File: src/rtl/csa_accum_seq.sv
// rtl/csa_accum_seq.sv - sequential carry-save reduction of Booth partial products into a (sum, carry) pair
module csa_accum_seq #(
    parameter int WIDTH  = 32,
    parameter int NUM_PP = 9
) (
    input  logic             clk,
    input  logic             rst,
    input  logic             pp_valid,
    output logic             pp_ready,
    input  logic [WIDTH-1:0] pp_data,
    output logic             out_valid,
    input  logic             out_ready,
    output logic [WIDTH-1:0] sum_vec,
    output logic [WIDTH-1:0] carry_vec,
    output logic             busy
);

    typedef enum logic [1:0] {
        IDLE  = 2'd0,
        ACCUM = 2'd1,
        DONE  = 2'd2
    } state_t;

    localparam logic [7:0] LAST_IDX = 8'(NUM_PP - 1);

    state_t           state, state_nx;
    logic [7:0]       count, count_nx;
    logic [WIDTH-1:0] sum_nx, carry_nx;
    logic [WIDTH-1:0] row_s;
    logic [WIDTH-2:0] row_k;
    logic             pp_xfer, out_xfer;

    // The majority MSB would carry out of the word, so it is never formed.
    assign row_s = sum_vec ^ carry_vec ^ pp_data;
    assign row_k = (sum_vec[WIDTH-2:0] & carry_vec[WIDTH-2:0])
                 | (sum_vec[WIDTH-2:0] & pp_data[WIDTH-2:0])
                 | (carry_vec[WIDTH-2:0] & pp_data[WIDTH-2:0]);

    assign pp_xfer  = pp_valid & pp_ready;
    assign out_xfer = out_valid & out_ready;

    always_comb begin
        state_nx  = state;
        count_nx  = count;
        sum_nx    = sum_vec;
        carry_nx  = carry_vec;
        pp_ready  = (state != DONE);
        out_valid = (state == DONE);
        busy      = (state != IDLE);
        case (state)
            IDLE: begin
                if (pp_xfer) begin
                    sum_nx   = pp_data;
                    carry_nx = '0;
                    count_nx = 8'd1;
                    state_nx = ACCUM;
                end
            end
            ACCUM: begin
                if (pp_xfer) begin
                    sum_nx   = row_s;
                    carry_nx = {row_k, 1'b0};
                    count_nx = count + 8'd1;
                    if (count == LAST_IDX) begin
                        state_nx = DONE;
                    end
                end
            end
            DONE: begin
                // Result registers are left intact after hand-off.
                if (out_xfer) begin
                    count_nx = 8'd0;
                    state_nx = IDLE;
                end
            end
            default: begin
                state_nx = IDLE;
                count_nx = 8'd0;
            end
        endcase
    end

    always_ff @(posedge clk) begin
        if (rst) begin
            state     <= IDLE;
            count     <= 8'd0;
            sum_vec   <= '0;
            carry_vec <= '0;
        end else begin
            state     <= state_nx;
            count     <= count_nx;
            sum_vec   <= sum_nx;
            carry_vec <= carry_nx;
        end
    end

endmodule
File: config.mk
export PLATFORM = asap7
export DESIGN_NAME = csa_accum_seq
export DESIGN_NICKNAME = d
export VERILOG_FILES = /design/src/rtl/csa_accum_seq.sv
export SDC_FILE = /design/constraint.sdc
export NUM_CORES = 1
export LEC_CHECK = 0
export BUFFER_PORTS_ARGS = -buffer_cell BUFx2_ASAP7_75t_R
export CAP_MARGIN = 0
export CORE_MARGIN = 1.2
export CORE_UTILIZATION = 45
export CORNER = BC
export CTS_CLUSTER_SIZE = 40
export DETAILED_ROUTE_END_ITERATION = 7
export GPL_TIMING_DRIVEN = 1
export PLACE_DENSITY = 0.69
export RECOVER_POWER = 25
export SYNTH_ARGS = -nofsm -noshare
export SYNTH_HDL_FRONTEND = slang
export SYNTH_SLANG_ARGS = --single-unit
File: constraint.sdc
# times in ps, capacitances in fF
create_clock -name clk -period 205 [get_ports clk]
set_input_delay 0 -clock clk [delete_from_list [all_inputs] [get_ports clk]]
set_output_delay 0 -clock clk [all_outputs]
set_load 0.5 [all_outputs]
==> metrics.md, run 1 <==
| Metric | Value |
|---|---|
| Status | finished, final reports clean |
| Worst Path Max Fanout | 24 |
| Synth Warn # | 1 |
| Hold path cells | 5 |
| First-pass DRT Iterations | 4 |
| Worst path bufs/invs | 3 |
| Die X | between 10 and 15 microns |
| CTS tree | done |
| Routed Antenna Nets | 0 |
| Asr flop ratio synth | 0% |
| GR Overflow Total | 0 |
| Rows | 46 |
| Hold Crit Class | input port to flip-flop |
| Count of cell types in the netlist | 33 |
| N_diodes | 0 |
| Synth Area per Inst | 0.1173 sq um |
| DR vias | about 6.5k |
| Final setup viols | 0 |
| Area growth syn-to-layout | 25.17% |
| Syn nets | 643 |
| Rel. slew slack | between 70% and 80% |
| Wire length on M3 | approximately 920 microns |
| Dominant synthesized flop cell | DFFHQNx1 |
| Top cell by count, worst path | BUFx6f |
| Setup crit start kind | flip-flop |
| Largest net degree at the start of global routing | 33 |
| First-pass GRT wire length | 2.875 mm |
| Synthesized instance count | around 600 |
| Fin Hold WS | about 1.7 ps |
| Worst slew pin tran | approximately 70 ps |
| Fin. max-slew vios | 0 |
| Internal reg-to-reg setup slack | 9 ps |
| Fin area | 89.11 sq um |
| Routed M4 length | about 150 microns |
| # nets final | ~840 |
| Routability cong. | 0.5520 |
| DP Area | 80.03 sq um |
| DRC Markers | 0 |
| CP Capture Type | flip-flop |
| PortBufs | just over 100 |
| Critical path, cell by cell | BUFx6f > BUFx6f > OR5x1 > OA211x2 > OAI22x1 > BUFx2 |
| Tmin final | 196.2 ps |
| Top cell type's share of synthesized area | 29.90% |
| Sum Neg Setup Slack | 0 ps |
| RSZ-0062 raised after global routing | false |
| Share of layout cells above drive strength 1 | a little under half |
| Area leader, netlist | DFFHQNx1 |
| Clock Sinks | 73 |
| Slowest cell on the critical path | DFFHQNx1 |
| CP delay by family, top | buffers and inverters |
| Clock Latency Late Sink | slightly below 50 ps |
| CTS HTree Levels | 3 |
| DRT Wirelength | 1.771 mm |
| Max Clock Freq | between 5000 and 6000 MHz |
| Peak supply drop | 5262 uV |
| Max-cap viol count | 0 |
| DIE AREA | 224.3 sq um |
| Critical Path RT | around 250 ps |
| DP Wirelength | 1.210 mm |
| Tot Pwr | approximately 0.0014 W |
| R2R depth | 6 |
| Sequential area share after synthesis | approximately 30% |
| Inserted Clock Buffers | 9 |
| Final Hold Fails | 0 |
| Gr usage total | 9.566% |
| Routed len/inst | slightly below 2 microns |
| Clock skew | around 3.4 ps |
| Leakage | between 50 and 60 nW |
| Critical Path AT | between 200 and 250 ps |
| Vias per cell | approximately 7.3 |
| Crit path kind | flip-flop to flip-flop |
| Synth Cell Area | 71.19 sq um |
| Wire length on M2 | around 620 microns |
| Clock root buffer | BUFx4 |
| Clock-pin slew on the worst setup and hold paths | approximately 16 ps |
| Worst path max stage delay | roughly 46 ps |
| Most common cell in the synthesized netlist | INVx1 |
| Largest cells by area after synthesis | DFFHQNx1 30%, OAI22x1 12%, INVx1 7.9% |
| Post-CTS setup buffer count | 0 |
| Drt initial violations | between 200 and 250 |
| Commonest cells post-synth | 129 x INVx1, 73 x DFFHQNx1, 59 x OAI22x1, 36 x OA21x2 |
| Vias in the first global route | between 6k and 7k |
| Final Cycle Share | around 96% |
| Pwr Density | around 15000 mW/mm^2 |
| #FFs+latches synth | 73 |
| I/O pin count | about 100 |
| Core area | about 160 sq um |
| Clock tree buffer depth | 2 |
| Die Ht | about 15 microns |
| Starting Density | about 46% |
| Stages on the worst setup path | 6 |
==> cell type report <==
type | count | area [sq um]
tie | 1 | 0.04374
clock inverter | 1 | 0.07290
inverter | 132 | 5.876
clock buffer | 13 | 1.779
tap | 92 | 2.683
fill | 842 | 66.48
sequential | 73 | 21.30
multi-input combinational | 361 | 40.24
timing repair buffer | 221 | 17.12
==> what timing repair did <==
action,CTS,global route
resized for setup,0,1
hold endpoints to repair,59,0
endpoints found under the setup margin,0,3
hold buffers,99,0
==> state kept, by name, summed over array words and instances, names as in the netlist <==
name,flops
sum_vec,32
count,8
carry_vec,31
state,2
==> layer usage <==
layer / global-route usage [%] / vias to the layer above / share of wire (%)
M1: - / 2546 / -
M2: 19.45 / 3463 / 35
M3: 20.94 / 418 / 52
M4: 2.350 / 95 / 8.2
M5: 3.376 / 0 / 4.7
M6: 0 / 0 / 0
M7: 0 / - / 0
==> through the flow <==
stage,setup WS (ps),cells,util (%)
4_1_cts,8.159,894,57.26
6_report,8.845,894,57.27
5_1_grt,4.262,894,57.27
2_1_floorplan,43.34,607,-
3_5_place_dp,24.16,781,51.43
3_3_place_gp,27.23,781,51.43
==> tightest hold or removal path: stages <==
cell and delay [ps]:
BUFx2 10, BUFx2 15, OR4x1 12, OA211x2 17, OAI22x1 7
==> where the power goes <==
part           switching [W]  internal [W]  leakage, nW
Clock               0.000191      0.000222         1.55
Sequential         0.0000319      0.000569         11.9
Combinational       0.000171      0.000195         40.5
Total               0.000394      0.000986         54.0
==> path summary, 6_finish.rpt <==
| path | to | startpoint |
|---|---|---|
| worst max register to register | sum_vec[26]$_SDFFE_PP0P_ | state[0]$_SDFFE_PP0P_ |
| worst max-delay path | sum_vec[26]$_SDFFE_PP0P_ | state[0]$_SDFFE_PP0P_ |
| worst min register to register | count[7]$_SDFFE_PP0P_ | count[7]$_SDFFE_PP0P_ |
| worst min-delay path | sum_vec[31]$_SDFFE_PP0P_ | pp_data[31] |
==> kinds of logic after synthesis <==
| group | share of synthesized area (%) |
|---|---|
| flops | 29.90 |
| xor+xnor | 0.2458 |
| fa+ha+maj | 5.529 |
| other cells | 0.06144 |
| buf+inv | 13.52 |
| compound gates | 29.96 |
| simple gates | 20.79 |
==> cells in the final DEF (no fill, tap or decap), drive strengths merged, types with 29 or more instances in the layout <==
cell	instances
OR4	31
OA211	35
AND3	35
BUF	234
OA21	36
OAI22	59
DFFHQN	73
AO21	33
INV	133
OR5	29
AND2	36
MAJ	30
Power figures use the tool's default switching activity.
==> run 2: changes to the inputs <==
==> constraint.sdc (replaced) <==
# times in ps, capacitances in fF
create_clock -name clk -period 205 [get_ports clk]
set_input_delay 41 -clock clk [delete_from_list [all_inputs] [get_ports clk]]
set_output_delay 41 -clock clk [all_outputs]
set_load 0.5 [all_outputs]
==> run 2 against run 1 <==
Core utilization fell by 3.8 points. Sequential power hardly changed. Largest cell class unchanged. Die area unchanged. Critical path depth down 1.
==> metrics.md, run 2 (synthesis results as in run 1) <==
| Metric | Value |
|---|---|
| Internal reg-to-reg setup slack | roughly 13 ps |
| Routed len/inst | roughly 2.1 microns |
| CTS HTree Levels | 3 |
| Commonest cells after routing, fill and taps aside | 129 x INVx1, 107 x BUFx2, 71 x DFFHQNx1, 59 x OAI22x1, 36 x OA21x2 |
| Routability cong. | 0.5788 |
| Inserted Clock Buffers | 9 |
| CP delay by family, top | buffers and inverters |
| CP Capture Type | primary output |
| Fin. max-slew vios | 0 |
| Tmin final | 197.5 ps |
| Crit path launch | state[0]$_SDFFE_PP0P_ |
| # nets final | approximately 750 |
| DP Wirelength | roughly 1.2 mm |
| Clock skew | roughly 2.6 ps |
| CP endpoint | out_valid |
| Largest net degree at the start of global routing | 33 |
| First-pass GRT wire length | roughly 2.7 mm |
| Sum Neg Setup Slack | 0 ps |
| Drt initial violations | 248 |
| Reg2reg start | state[1]$_SDFFE_PP0P_ |
| Starting Density | between 40% and 50% |
| Clock-pin slew on the worst setup and hold paths | 17 ps |
| Final Hold Fails | 0 |
| Clock Latency Late Sink | roughly 47 ps |
| Share of layout cells above drive strength 1 | between 40% and 50% |
| DRC Markers | 0 |
| Critical path, cell by cell | BUFx6f > BUFx3 > NAND2x2 > INVx1 > BUFx2 |
| Rel. slew slack | between 70 and 80% |
| Setup crit start kind | flip-flop |
| Core area | about 160 sq um |
| Clock Sinks | 73 |
| DR vias | around 6.2k |
| Fin Hold WS | 22.86 ps |
| Critical Path AT | 157 ps |
| Final Cycle Share | a little over nine tenths |
| Worst Path Max Fanout | 6 |
| Slowest cell on the critical path | DFFHQNx2 |
| I/O pin count | just over 100 |
| First-pass DRT Iterations | 4 |
| Worst path bufs/invs | 4 |
| Worst slew pin tran | approximately 66 ps |
| Max Clock Freq | between 5000 and 6000 MHz |
| PortBufs | approximately 100 |
| Top flop regs | sum_vec: 32 flops, carry_vec: 31 flops, count: 8 flops |
| Hold Crit Class | input port to flip-flop |
| Crit path kind | flip-flop to primary output |
| Leading cell type in the layout, fill and taps excluded | INVx1 |
| R2R depth | 7 |
| Gr usage total | under 10% |
| Final setup viols | 0 |
| Max FFs per register | 32 |
| Pwr Density | ~16000 mW/mm^2 |
| Clock root buffer | BUFx4 |
| Clock tree buffer depth | 2 |
| Area growth syn-to-layout | 16.79% |
| RSZ-0062 raised after global routing | false |
| Leakage | between 50 and 60 nW |
| Max-cap viol count | 0 |
| Vias per cell | ~7.6 |
| Die Ht | about 15 microns |
| DRT Wirelength | approximately 1.7 mm |
| Die X | 14.98 microns |
| Routed Antenna Nets | 0 |
| GR Overflow Total | 0 |
| RR Endpoint | sum_vec[2]$_SDFFE_PP0P_ |
| Peak supply drop | around 4200 uV |
| Worst path max stage delay | around 46 ps |
| DIE AREA | 224.3 sq um |
| CTS tree | done |
| N_diodes | 0 |
| Critical Path RT | 164 ps |
| Stages on the worst setup path | 5 |
| Status | finished, final reports clean |
| Top reg by flops | sum_vec |
| Rows | 46 |
| Vias in the first global route | about 5.7k |
-- run 2: cell count changes in the layout (fill, tap and decap cells not counted), sizes merged --
cell,previous run,this run
BUF,234,150
-- run 2: worst reg2reg max path, stage by stage (launching register included) --
cell and delay [ps]:
DFFHQNx2 43, BUFx2 17, BUFx3 13, AND2x4 29
BUFx6f 31, OA21x2 19, AO21x1 17, OAI22x1 10
-- run 2: stage by stage --
stage	instances	total power, W	setup WS, ps	utilization [%]	cell area (sq um)
2_1_floorplan	607	0.0008587	43.34	-	71.19
6_report	810	0.001320	7.476	53.44	83.15
5_1_grt	810	0.001355	0.6040	53.44	83.15
3_3_place_gp	788	0.0009354	19.73	51.90	80.76
4_1_cts	806	0.001320	0.4417	53.20	82.79
3_5_place_dp	788	0.0009412	16.13	51.90	80.76
-- run 2: routing by layer --
layer	track usage, %	vias to the layer above	wire, microns
M7	0	-	0
M6	0	0	0
M5	2.922	0	66
M4	1.724	95	126
M3	19.07	385	855
M2	19.83	3333	631
M1	-	2377	-
-- run 2: worst min-delay path by stage --
stage,start,end,slack [ps],cells after the start
floorplan,count[7]$_SDFFE_PP0P_,count[7]$_SDFFE_PP0P_,46,2
global placement,count[7]$_SDFFE_PP0P_,count[7]$_SDFFE_PP0P_,47,2
detailed placement,count[7]$_SDFFE_PP0P_,count[7]$_SDFFE_PP0P_,48,2
CTS,pp_data[0],carry_vec[1]$_SDFFE_PP0P_,20,4
global route,pp_data[0],carry_vec[1]$_SDFFE_PP0P_,20,4
finish,pp_data[0],carry_vec[1]$_SDFFE_PP0P_,23,4
-- run 2: cell type report --
| type | instances | area [sq um] |
|---|---|---|
| Fill cell | 826 | 72.45 |
| Inverter | 132 | 5.876 |
| Timing Repair Buffer | 135 | 11.14 |
| Tap cell | 92 | 2.683 |
| Tie cell | 1 | 0.04374 |
| Clock inverter | 1 | 0.07290 |
| Multi-Input combinational cell | 361 | 40.30 |
| Sequential cell | 73 | 21.32 |
| Clock buffer | 15 | 1.720 |
-- run 2: timing repair --
action,CTS,global route
pin swaps,0,0
setup buffers,3,4
hold buffers,0,0
resized for setup,3,1
endpoints found under the setup margin,2,4
-- run 2: power breakdown --
group	leakage [nW]	internal, W	switching (W)
logic	37.3	0.000167	0.000161
clock network	1.41	0.000203	0.000190
registers	12.0	0.000569	0.0000316
total	50.7	0.000938	0.000382
==> run 3: changes to the inputs <==
--- a/config.mk
+++ b/config.mk
@@ -7,13 +7,15 @@
 export LEC_CHECK = 0
 export BUFFER_PORTS_ARGS = -buffer_cell BUFx2_ASAP7_75t_R
 export CAP_MARGIN = 0
+export CELL_PAD_IN_SITES_DETAIL_PLACEMENT = 1
+export CELL_PAD_IN_SITES_GLOBAL_PLACEMENT = 1
 export CORE_MARGIN = 1.2
-export CORE_UTILIZATION = 45
+export CORE_UTILIZATION = 44
 export CORNER = BC
 export CTS_CLUSTER_SIZE = 40
 export DETAILED_ROUTE_END_ITERATION = 7
 export GPL_TIMING_DRIVEN = 1
-export PLACE_DENSITY = 0.69
+export PLACE_DENSITY = 0.84
 export RECOVER_POWER = 25
 export SYNTH_ARGS = -nofsm -noshare
 export SYNTH_HDL_FRONTEND = slang
==> constraint.sdc (replaced) <==
# times in ps, capacitances in fF
create_clock -name clk -period 205 [get_ports clk]
set_input_delay 10.25 -clock clk [delete_from_list [all_inputs] [get_ports clk]]
set_output_delay 10.25 -clock clk [all_outputs]
set_load 0.5 [all_outputs]
==> run 3 against run 2 <==
Combinational power increased by 2%. Final cell count increased by 3.2%. Global-route usage increased by 0.66 points. Fmax decreased by 1.2%. Design area increased by 1.8%. Sequential cell count unchanged. Die area increased by 1.9%. Core utilization increased by 0.48 points.
==> metrics.md, run 3 (synthesis results as in run 1) <==
| Metric | Value |
|---|---|
| Status | finished, final reports clean |
| DP Wirelength | ~1.3 mm |
| FILL cells | 1189 |
| Sw Ratio | approximately 30% |
| Storage element area | between 20 and 25 sq um |
| Drt initial violations | 120 |
| DRC Markers | 0 |
| CP Capture Type | primary output |
| Post-CTS setup buffer count | 0 |
| RSZ-0062 raised after global routing | false |
| Slowest cell on the critical path | DFFHQNx2 |
| Hold Crit Class | input port to flip-flop |
| CTS HTree Levels | 3 |
| Hold path cells | 4 |
| Crit path kind | flip-flop to primary output |
| HP Start | out_ready |
| Worst path max stage delay | around 52 ps |
| Routability cong. | 0.5431 |
| Leakage | around 51 nW |
| Share of layout cells above drive strength 1 | between 40% and 50% |
| Core area | 156.9 sq um |
| Final Cycle Share | slightly below 100% |
| Seq pwr share | 44.0% |
| Worst slew pin tran | 80.63 ps |
| Worst Path Max Fanout | 35 |
| Routed len/inst | 2.205 microns |
| Die X | roughly 15 microns |
| Critical Path AT | 190 ps |
| Setup slack at placement | approximately 13 ps |
| Net Switching | approximately 0.0004 W |
| GR Overflow Total | 0 |
| Fin. max-slew vios | 0 |
| Commonest cells after routing, fill and taps aside | 142 x BUFx2, 129 x INVx1, 71 x DFFHQNx1, 59 x OAI22x1, 36 x OA21x2 |
| Starting Density | between 40% and 50% |
| Top reg by flops | sum_vec |
| Pint | 0.0009651 W |
| Leading cell type in the layout, fill and taps excluded | BUFx2 |
| CP delay by family, top | flip-flops |
| PortBufs | about 100 |
| Die Ht | between 15 and 20 microns |
| Worst path bufs/invs | 3 |
| First-pass DRT Iterations | 4 |
| Sum Neg Setup Slack | 0 ps |
| Clk pwr share | about a third |
| Rows | 46 |
| DR vias | 6378 |
| Final setup viols | 0 |
| Max Clock Freq | 5000 MHz |
| Crit path launch | state[0]$_SDFFE_PP0P_ |
| # nets final | 775 |
| Stages on the worst setup path | 4 |
| Pwr Density | 16120 mW/mm^2 |
| DRT Wirelength | 1.843 mm |
| Setup crit start kind | flip-flop |
| Reg2reg start | state[1]$_SDFFE_PP0P_ |
| Area growth syn-to-layout | 18.86% |
| Area occupied by multi-input gates | between 40 and 50 sq um |
| Critical Path RT | between 150 and 200 ps |
| Final Hold Fails | 0 |
| R2R depth | 6 |
| DIE AREA | roughly 230 sq um |
| I/O pin count | about 100 |
| Setup ws final | roughly 5 ps |
| Top flop regs | sum_vec: 32 flops, carry_vec: 31 flops, count: 8 flops |
| CTS tree | done |
| Comb power frac | 24.5% |
| Vias per cell | approximately 7.6 |
| Clock-pin slew on the worst setup and hold paths | 18 ps |
| N_diodes | 0 |
| First-pass GRT wire length | between 2 and 3 mm |
| Clock root buffer | BUFx4 |
| Max-cap viol count | 0 |
| Gr usage total | around a tenth |
| Rel. slew slack | between 70% and 80% |
| Internal reg-to-reg setup slack | 9 ps |
| Clock tree buffer depth | 2 |
| Max FFs per register | 32 |
| Clock skew | 2.577 ps |
| Routed Antenna Nets | 0 |
| Clock Sinks | 73 |
| Inserted Clock Buffers | 9 |
| Largest net degree at the start of global routing | 36 |
| Clock Latency Late Sink | around 47 ps |
| Vias in the first global route | between 6k and 7k |
| Tmin final | about 200 ps |
| Critical path, cell by cell | BUFx4f > NAND2x1 > INVx1 > BUFx2 |
| Peak supply drop | between 5000 and 6000 uV |
run 3: changes by cell type in the layout (fill, tap and decap cells not counted):
cell / before / now
BUFx2: 107 / 142
BUFx6f: 14 / 7
BUFx3: 16 / 12
INVx3: 1 / 3
BUFx12: 2 / 1
BUFx24: 0 / 1
NAND2x1: 4 / 5
NAND2x2: 1 / 0
run 3: path summary, 6_finish.rpt:
kind,end
worst min register to register,count[7]$_SDFFE_PP0P_
worst max-delay path,out_valid
worst min-delay path,count[7]$_SDFFE_PP0P_
worst max register to register,sum_vec[20]$_SDFFE_PP0P_
run 3: through the flow:
stage	util [%]	cell area, sq um	power (W)	hold WS [ps]	cells
after floorplan	-	71.19	0.0008587	23.75	607
after global placement	50.75	79.65	0.0009257	38.20	780
after detailed placement	50.75	79.65	0.0009341	39.51	780
after CTS	53.84	84.49	0.001366	0.001152	835
after global routing	53.92	84.62	0.001399	1.303	836
final	53.92	84.62	0.001364	3.179	836
run 3: timing repair:
item	CTS	global route
hold buffers	39	1
gates resized for setup	0	4
endpoints found under the hold margin	33	1
setup endpoints to repair	0	3
run 3: routing by layer:
layer	up-vias	wire (microns)	GRT usage (%)
M1	2428	-	-
M2	3464	676	20.50
M3	389	946	20.84
M4	97	140	2.002
M5	0	79	3.238
M6	0	0	0
M7	-	0	0
run 3: worst register-to-register path, stage delays in order (launching register included):
cell and delay, ps:
DFFHQNx2 57, AND2x4 35, BUFx6f 31, OA21x2 22
AO21x1 17, OAI22x1 10, BUFx2 17
run 3: power by group through the flow:
stage          clock [W]  combinational (W)  sequential [W]
4_1_cts         0.000433           0.000334        0.000600
5_1_grt         0.000449           0.000348        0.000602
3_5_place_dp           0           0.000315        0.000619
2_1_floorplan          0           0.000244        0.000615
3_3_place_gp           0           0.000308        0.000617
6_report        0.000431           0.000334        0.000600
run 3: layout make-up:
class,instances,area share (%)
tie,1,0.05169
inverter,132,6.943
multi-input combinational,361,47.55
sequential,73,25.19
clock buffer,13,2.102
tap,92,3.170
timing repair buffer,161,14.73
clock inverter,3,0.2584
